--- src/rtl/mul_seq_pkg.sv ---
// rtl/mul_seq_pkg.sv - shared constants for the 4-word multiply sequence stream
// Contents: word/operand widths, group length, multiplier and shift constants,
// and the checker state encodings. The generator reuses the same constants.
package mul_seq_pkg;

  localparam int WORD_W    = 11;  // stream word width
  localparam int OP_W      = 8;   // operand width
  localparam int GROUP_LEN = 4;   // operand, x3, x7, <<3
  localparam int MUL_A     = 3;
  localparam int MUL_B     = 7;
  localparam int SHIFT_C   = 3;

  localparam int ST_W = 2;
  localparam logic [ST_W-1:0] ST_IDLE = 2'd0;  // waiting for a grant
  localparam logic [ST_W-1:0] ST_W3   = 2'd1;  // expecting op*3
  localparam logic [ST_W-1:0] ST_W7   = 2'd2;  // expecting op*7
  localparam logic [ST_W-1:0] ST_W8   = 2'd3;  // expecting op<<3

endpackage

--- src/rtl/mul_seq_expect.sv ---
// rtl/mul_seq_expect.sv - expected product word for the current checker state
// Ports:
//   state    in  ST_W    checker state
//   op       in  OP_W    captured operand
//   exp_word out WORD_W  expected word (zero-extended product; 0 in IDLE)
module mul_seq_expect
  import mul_seq_pkg::*;
(
  input  logic [ST_W-1:0]   state,
  input  logic [OP_W-1:0]   op,
  output logic [WORD_W-1:0] exp_word
);

  // Widen before multiplying so op*7 and op<<3 keep their top bits.
  logic [WORD_W-1:0] op_ext;
  assign op_ext = WORD_W'(op);

  always_comb begin
    exp_word = '0;
    case (state)
      ST_W3:   exp_word = op_ext * WORD_W'(MUL_A);
      ST_W7:   exp_word = op_ext * WORD_W'(MUL_B);
      ST_W8:   exp_word = op_ext << SHIFT_C;
      default: exp_word = '0;
    endcase
  end

endmodule

--- config.mk ---
export PLATFORM = asap7
export DESIGN_NAME = mul_seq_expect
export DESIGN_NICKNAME = d
export VERILOG_FILES = /design/src/rtl/mul_seq_pkg.sv /design/src/rtl/mul_seq_expect.sv
export SDC_FILE = /design/constraint.sdc
export NUM_CORES = 1
export LEC_CHECK = 0
export BUFFER_PORTS_ARGS = -buffer_cell BUFx3_ASAP7_75t_R
export CORE_MARGIN = 0.75
export CORE_UTILIZATION = 30
export CORNER = TC
export DETAILED_ROUTE_END_ITERATION = 10
export SLEW_MARGIN = 20
export SYNTH_ARGS = -nofsm -noshare
export SYNTH_HDL_FRONTEND = slang
export SYNTH_SLANG_ARGS = --single-unit
export TNS_END_PERCENT = 50
--- constraint.sdc ---
# times in ps, capacitances in fF
create_clock -name vclk -period 1160
set_input_delay 174 -clock vclk [all_inputs]
set_output_delay 174 -clock vclk [all_outputs]
set_load 1 [all_outputs]
==> reports/qor.txt, run 1 <==
WL/cell -> 1.500 µm
Seq_cells -> 0
Area leader, netlist -> AO21x1
Mean Syn Cell Area -> 0.1060 µm²
Number of port buffers -> 21
Most frequent cells in the layout -> 21 x BUFx3, 17 x AO21x1, 15 x INVx1, 7 x AND2x2, 7 x XNOR2x2
Final Max Tran Viols -> 0
Crit end category -> output port
DRC -> 0
Mapped Nets -> 141
Pre-CTS setup slack -> 405.7 ps
Power Dens Cells -> 1510 nW/µm²
YS warnings -> 1
Vias -> 1146
Die Height -> 8.146 µm
FP Rows -> 24
RSZ-0062 raised after global routing -> no
Final ANT Viol Nets -> 0
Placer Congestion -> 0.4796
Post-route worst setup slack -> 405.7 ps
Filler cells -> 234
Global-route wire length before repair -> 480 µm
CP required -> 986 ps
Grt total ovfl -> 0
Core Util, Final -> 36.41%
Startpoint types -> input pin
Worst-Margin Slew -> 150.2 ps
Distinct cells, synth -> 27
Setup TNS -> 0 ps
Setup CP Type -> input pin to output port
Number of max-cap violations -> 0
Starting Density -> 31.04%
CTS hold repair buffers -> 0
FF+latch area -> 0 µm²
Largest net degree at the start of global routing -> 16
Die W -> 8.146 µm
Peak Freq -> 1.326 GHz
Data arrival, critical path -> 580 ps
Setup bufs post-CTS -> 0
Layout area overhead -> 17.27%
Rel. slew slack -> 53.05%
Core area -> 42.69 µm²
Detailed Place HPWL -> 223.7 µm
Period minus WS final -> 754.3 ps
Number of vias per cell -> 6.161
Multi-input logic area -> 11.65 µm²
Synth area leaders -> AO21x1 11%, FAx1 9.2%, XNOR2x2 8.5%
DRT Pass-1 Iters -> 2
Tcrit/Tclk final -> 65.03%
Outcome -> finished, final reports clean
Die ar. -> 66.36 µm²
Post-synth top area share -> 11.22%
Routed WL -> 279 µm
Worst-path maximum fanout -> 15
Nets -> 156
Worst VDD drop -> 194.1 µV
First DRT Iteration DRCs -> 28
Number of diodes -> 0
Layout cell share with drive strength beyond 1 -> 46.38%
Gate Count Post-Synth -> 125
Min-delay worst type -> input pin to output port
Mapped Area -> 13.25 µm²
Hold depth -> 3
Static leakage -> 11.29 nW
Endpoints failing setup -> 0
Most common cell after layout, fill and taps aside -> BUFx3
CTS resizes -> 0
Vias in the first global route -> 1142
Top Ports -> 21
CLK BUF -> 0
Final Hold Vio Count -> 0
Sequential area share after synthesis -> 0%
Overall routing resource usage -> 5.237%
[through the flow]
step / hold WS, ps / cells / area (µm²) / total power [mW]
floorplan: 368.9 / 125 / 13.25 / 0.01908
detailed placement: 404.3 / 186 / 15.54 / 0.02354
global route: 405.2 / 186 / 15.54 / 0.02467
CTS: 404.4 / 186 / 15.54 / 0.02357
finish: 404.5 / 186 / 15.54 / 0.02348
global placement: 404.2 / 186 / 15.54 / 0.02327
[routing by layer]
metal  routed length (µm)  vias up  track usage, %  part of all wire, %
M1                      -      445               -                    -
M2                    112      631           12.18                   40
M3                    141       59           11.27                   51
M4                     18       11          0.6820                  6.5
M5                      8        0          0.7838                  2.9
M6                      0        0               0                    0
M7                      0        -               0                    0
[worst max-delay path, stage by stage]
cell and delay (ps):
BUFx3 31, FAx1 69, INVx1 19, OA211x2 41
AO21x2 30, FAx1 30, MAJx2 34, MAJx2 26
INVx1 8, AO32x1 32, OA211x2 37, OR3x1 28
BUFx3 18
[synth_stat cells]
cell type and n:
AO21x1 17, INVx1 15, AND2x2 7, XNOR2x2 7
AND3x1 6, FAx1 6, OA21x2 6, XOR2x2 6
BUFx6f 5, NAND2x1 5, NOR2x1 5, OA211x2 5
OR2x2 5, OR3x1 5, AND4x1 3, AO32x1 3
AOI21x1 3, BUFx2 3, MAJx2 3, AO21x2 2
OAI21x1 2, AO211x2 1, AO221x1 1, AO22x1 1
OA22x2 1, OR4x1 1, XNOR2x1 1
[kinds of logic after synthesis]
group	after synthesis	synth area share [%]
xor gates and xnor gates	14	17.05
buffers and inverters	23	12.10
and+or+nand+nor	37	24.86
AOI/OAI and AO/OA	42	33.77
adders and majority gates	9	12.21
[path summary, 6_finish.rpt]
| kind | from | end | slack, ps |
|---|---|---|---|
| max | op[3] | exp_word[9] | 406 |
| min | op[7] | exp_word[10] | 404 |
[power breakdown]
part	switching, mW	internal [mW]
combinational	0.0105	0.0129
clock	0	0
sequential	0	0
total	0.0105	0.0129
[area by class of cell]
type | instances | share of cell area [%]
Inverter | 15 | 4.221
Multi-Input combinational cell | 102 | 74.95
Tap cell | 48 | 9.006
Timing Repair Buffer | 21 | 11.82
(Power assumes the default switching activity.)
==> run 2, diff against run 1 <==
clock period = 620 ps   (was 1160 ps; I/O delays follow)
==> reports/qor.txt, run 2 (same netlist as run 1, synthesis figures left out) <==
Startpoint types -> input pin
Seq_cells -> 0 (unchanged)
Period minus WS final -> 578.2 ps
Flop pwr share -> 0% (unchanged)
Nets -> 158 (+1.3%)
CP max stage cell -> FAx1
First DRT Iteration DRCs -> 56 (+100%)
Switching Share -> 44.51% (-0.43 points)
Core area -> 42.69 µm² (unchanged)
Most frequent cells in the layout -> 23 x BUFx3, 17 x AO21x1, 15 x INVx1, 7 x AND2x2, 7 x XNOR2x2
Hold slack final -> 242.7 ps (-161.8 ps)
Vias in the first global route -> 1085 (-5.0%)
M2 Wirelength -> 109 µm (-2.7%)
Number of port buffers -> 21 (unchanged)
CP cell instances -> BUFx3 -> FAx1 -> INVx1 -> OA211x2 -> AO21x2 -> FAx1 -> MAJx2 -> MAJx2 -> INVx1 -> AO32x1 -> OA211x2 -> OR3x1 -> BUFx3
RSZ-0062 raised after global routing -> no
Setup TNS -> 0 ps (unchanged)
Crit end category -> output port
Routed WL -> 268 µm (-3.9%)
WP depth -> 13 (unchanged)
P_int -> 24.41 µW (+89%)
Setup bufs post-CTS -> 0 (unchanged)
Vias -> 1114 (-2.8%)
Worst-path maximum fanout -> 12 (-3)
Overall routing resource usage -> 5.039% (-0.20 points)
FF+latch area -> 0 µm² (unchanged)
Worst-Margin Slew -> 149.8 ps (-0.4832 ps)
Switching pwr -> 19.59 µW (+86%)
Clock power frac -> 0% (unchanged)
Setup CP Type -> input pin to output port
M4 Wirelength -> 15 µm (-17%)
WL/cell -> 1.426 µm (-5.0%)
Placer Congestion -> 0.4793 (about the same)
Final Max Tran Viols -> 0 (unchanged)
Total power -> 44.01 µW (+87%)
Endpoints failing setup -> 0 (unchanged)
Setup crit start -> op[1]
Data arrival, critical path -> 485 ps (-95 ps)
Power Dens Cells -> 2800 nW/µm² (+85%)
Crit-path leading delay family -> adder cells
Rel. slew slack -> 53.20% (+0.15 points)
Die ar. -> 66.36 µm² (unchanged)
Final ANT Viol Nets -> 0 (unchanged)
Static leakage -> 11.50 nW (+1.8%)
Detailed Place HPWL -> 226.7 µm (+1.3%)
CTS hold repair buffers -> 0 (unchanged)
Largest net degree at the start of global routing -> 15 (-1)
Number of diodes -> 0 (unchanged)
Grt total ovfl -> 0 (unchanged)
M3 wire length -> 137 µm (-2.8%)
CTS resizes -> 0 (unchanged)
CLK BUF -> 0 (unchanged)
DRC -> 0 (unchanged)
Final Hold Vio Count -> 0 (unchanged)
CP endpoint -> exp_word[9]
Worst path bufs/invs -> 4 (unchanged)
Peak Freq -> 1.729 GHz
Outcome -> finished, final reports clean
Most common cell after layout, fill and taps aside -> BUFx3
DRT Pass-1 Iters -> 2 (unchanged)
Tcrit/Tclk final -> 93.26%
Layout area overhead -> 18.59%
Die Height -> 8.146 µm (unchanged)
Logic pwr share -> 100.0% (about the same)
Number of vias per cell -> 5.926 (-3.8%)
Min-delay worst type -> input pin to output port
Layout cell share with drive strength beyond 1 -> 47.14% (+0.77 points)
Die W -> 8.146 µm (unchanged)
Starting Density -> 31.04% (unchanged)
CP required -> 527 ps (-459 ps)
Worst VDD drop -> 374.9 µV (+93%)
FP Rows -> 24 (unchanged)
Slowest stage delay, CP -> 62 ps (-7 ps)
Core Util, Final -> 36.82% (+0.41 points)
Global-route wire length before repair -> 465 µm (-3.1%)
Top Ports -> 21 (unchanged)
Number of max-cap violations -> 0 (unchanged)
-- run 2: changes by cell type in the layout (fill, tap and decap cells not counted) --
cell / before / now
BUFx3: 21 / 23
-- run 2: per-stage QoR --
stage	cells	worst slack (ps)	instance area (µm²)
after floorplan	125	106.3	13.25
after global placement	188	49.40	15.72
after detailed placement	188	41.04	15.72
after CTS	188	40.85	15.72
after global routing	188	25.61	15.72
final	188	41.76	15.72
-- run 2: worst min path at each step --
stage                   endpoint  depth (start not counted)  slack [ps]   from
finish               exp_word[0]                          3         243  op[0]
floorplan           exp_word[10]                          1         207  op[7]
detailed placement  exp_word[10]                          3         242  op[7]
global placement    exp_word[10]                          3         242  op[7]
CTS                 exp_word[10]                          3         243  op[7]
global route        exp_word[10]                          3         245  op[7]
-- run 2: worst min-delay path, cell delays in order --
cell and delay, ps:
BUFx3 19, AND2x2 21, BUFx3 16
-- run 2: power by group through the flow --
stage,clock network [mW],registers [mW],logic [mW]
6_report,0,0,0.0440
5_1_grt,0,0,0.0463
4_1_cts,0,0,0.0442
3_5_place_dp,0,0,0.0442
3_3_place_gp,0,0,0.0439
2_1_floorplan,0,0,0.0357
-- run 2: metal layers --
metal	share of wire, %	GRT usage [%]
M3	51	10.30
M5	2.2	0.6532
M6	0	0
M2	41	12.46
M4	5.6	0.6200
M7	0	0
-- run 2: cell type report --
cell class	count	area, µm²
tap	48	1.400
multi-input combinational	102	11.65
timing repair buffer	23	2.012
fill	239	26.97
inverter	15	0.6561
==> run 3, diff against run 2 <==
REMOVE_ABC_BUFFERS = 1   (was not set)
==> reports/qor.txt, run 3 (same netlist as run 1, synthesis figures left out) <==
Setup bufs post-CTS -> 0 (unchanged)
Data arrival, critical path -> 486 ps (about the same)
Peak Freq -> 1.728 GHz (about the same)
Global-route wire length before repair -> 466 µm (+0.22%)
Die ar. -> 66.36 µm² (unchanged)
Final Hold Vio Count -> 0 (unchanged)
Layout area overhead -> 18.59% (unchanged)
Worst-path maximum fanout -> 12 (unchanged)
Placer Congestion -> 0.5098 (+6.4%)
Setup CP Type -> input pin to output port
Vias in the first global route -> 1066 (-1.8%)
Vias -> 1131 (+1.5%)
CTS hold repair buffers -> 0 (unchanged)
Overall routing resource usage -> 5.204% (+0.16 points)
Top Ports -> 21 (unchanged)
Power Dens Cells -> 2792 nW/µm² (-0.28%)
Endpoints failing setup -> 0 (unchanged)
WL/cell -> 1.479 µm (+3.7%)
Period minus WS final -> 578.8 ps (+0.5272 ps)
Routed WL -> 278 µm (+3.7%)
CLK BUF -> 0 (unchanged)
CP required -> 527 ps (about the same)
Seq_cells -> 0 (unchanged)
Worst-Margin Slew -> 153.1 ps (+3.360 ps)
Setup crit start -> op[1]
Placed cells -> 188 (unchanged)
M2 Wirelength -> 112 µm (+2.8%)
Nets -> 158 (unchanged)
Crit end category -> output port
Outcome -> finished, final reports clean
Die Height -> 8.146 µm (unchanged)
Number of diodes -> 0 (unchanged)
Starting Density -> 31.04% (unchanged)
FF+latch area -> 0 µm² (unchanged)
M3 wire length -> 141 µm (+2.9%)
Most frequent cells in the layout -> 23 x BUFx3, 17 x AO21x1, 15 x INVx1, 7 x AND2x2, 7 x XNOR2x2
Most common cell after layout, fill and taps aside -> BUFx3
DRC -> 0 (unchanged)
Rel. slew slack -> 52.15% (-1.1 points)
Final ANT Viol Nets -> 0 (unchanged)
Number of max-cap violations -> 0 (unchanged)
FP Rows -> 24 (unchanged)
First DRT Iteration DRCs -> 36 (-36%)
CTS resizes -> 0 (unchanged)
Non-Filler Instances -> 188 (unchanged)
Number of port buffers -> 21 (unchanged)
CP endpoint -> exp_word[9]
Final Max Tran Viols -> 0 (unchanged)
Worst VDD drop -> 471.4 µV (+26%)
Die W -> 8.146 µm (unchanged)
Number of vias per cell -> 6.016 (+1.5%)
DRT Pass-1 Iters -> 2 (unchanged)
Setup TNS -> 0 ps (unchanged)
Grt total ovfl -> 0 (unchanged)
Min-delay worst type -> input pin to output port
Layout cell share with drive strength beyond 1 -> 47.14% (unchanged)
Detailed Place HPWL -> 226.6 µm (about the same)
RSZ-0062 raised after global routing -> no
Tcrit/Tclk final -> 93.35% (about the same)
Core area -> 42.69 µm² (unchanged)
Largest net degree at the start of global routing -> 15 (unchanged)
Startpoint types -> input pin
Static leakage -> 11.50 nW (unchanged)
M4 Wirelength -> 18 µm (+20%)
run 3: cell counts in the layout (fill, tap and decap cells not counted):
Identical to the previous run, type by type.
run 3: worst min-delay path by stage:
stage | start | endpoint | slack (ps) | depth (start not counted)
6_report | op[7] | exp_word[10] | 242 | 3
5_1_grt | op[7] | exp_word[10] | 244 | 3
4_1_cts | op[7] | exp_word[10] | 242 | 3
3_5_place_dp | op[7] | exp_word[10] | 242 | 3
3_3_place_gp | op[7] | exp_word[10] | 242 | 3
2_1_floorplan | op[2] | exp_word[2] | 193 | 1
run 3: report_power, final:
part / internal, mW / total (mW) / switching [mW]
sequential: 0 / 0 / 0
combinational: 0.0244 / 0.0439 / 0.0195
clock: 0 / 0 / 0
run 3: critical path, stage by stage:
cell,delay [ps]
BUFx3,25
FAx1,62
INVx1,19
OA211x2,41
AO21x2,30
FAx1,30
MAJx2,34
MAJx2,26
INVx1,8
AO32x1,33
OA211x2,37
OR3x1,28
BUFx3,18
run 3: metal layers:
| layer | vias to the layer above | share of wire, % | GRT usage [%] |
|---|---|---|---|
| M4 | 13 | 6.5 | 0.6820 |
| M5 | 0 | 1.8 | 0.5879 |
| M3 | 54 | 51 | 11.22 |
| M2 | 615 | 40 | 12.24 |
| M7 | - | 0 | 0 |
| M1 | 449 | - | - |
| M6 | 0 | 0 | 0 |
run 3: final cells by class:
cell class / count / area (µm²)
multi-input combinational: 102 / 11.65
tap: 48 / 1.400
timing repair buffer: 23 / 2.012
inverter: 15 / 0.6561
fill: 217 / 26.97
run 3: per-stage QoR:
stage / power (mW) / area [µm²] / hold slack [ps] / util, % / worst slack [ps]
after floorplan: 0.03249 / 12.31 / 193.3 / - / 106.3
after global placement: 0.04378 / 15.72 / 242.1 / 36.82 / 49.82
after detailed placement: 0.04408 / 15.72 / 242.3 / 36.82 / 42.13
after CTS: 0.04418 / 15.72 / 242.4 / 36.82 / 41.93
after global routing: 0.04622 / 15.72 / 244.0 / 36.82 / 25.31
final: 0.04388 / 15.72 / 242.3 / 36.82 / 41.23
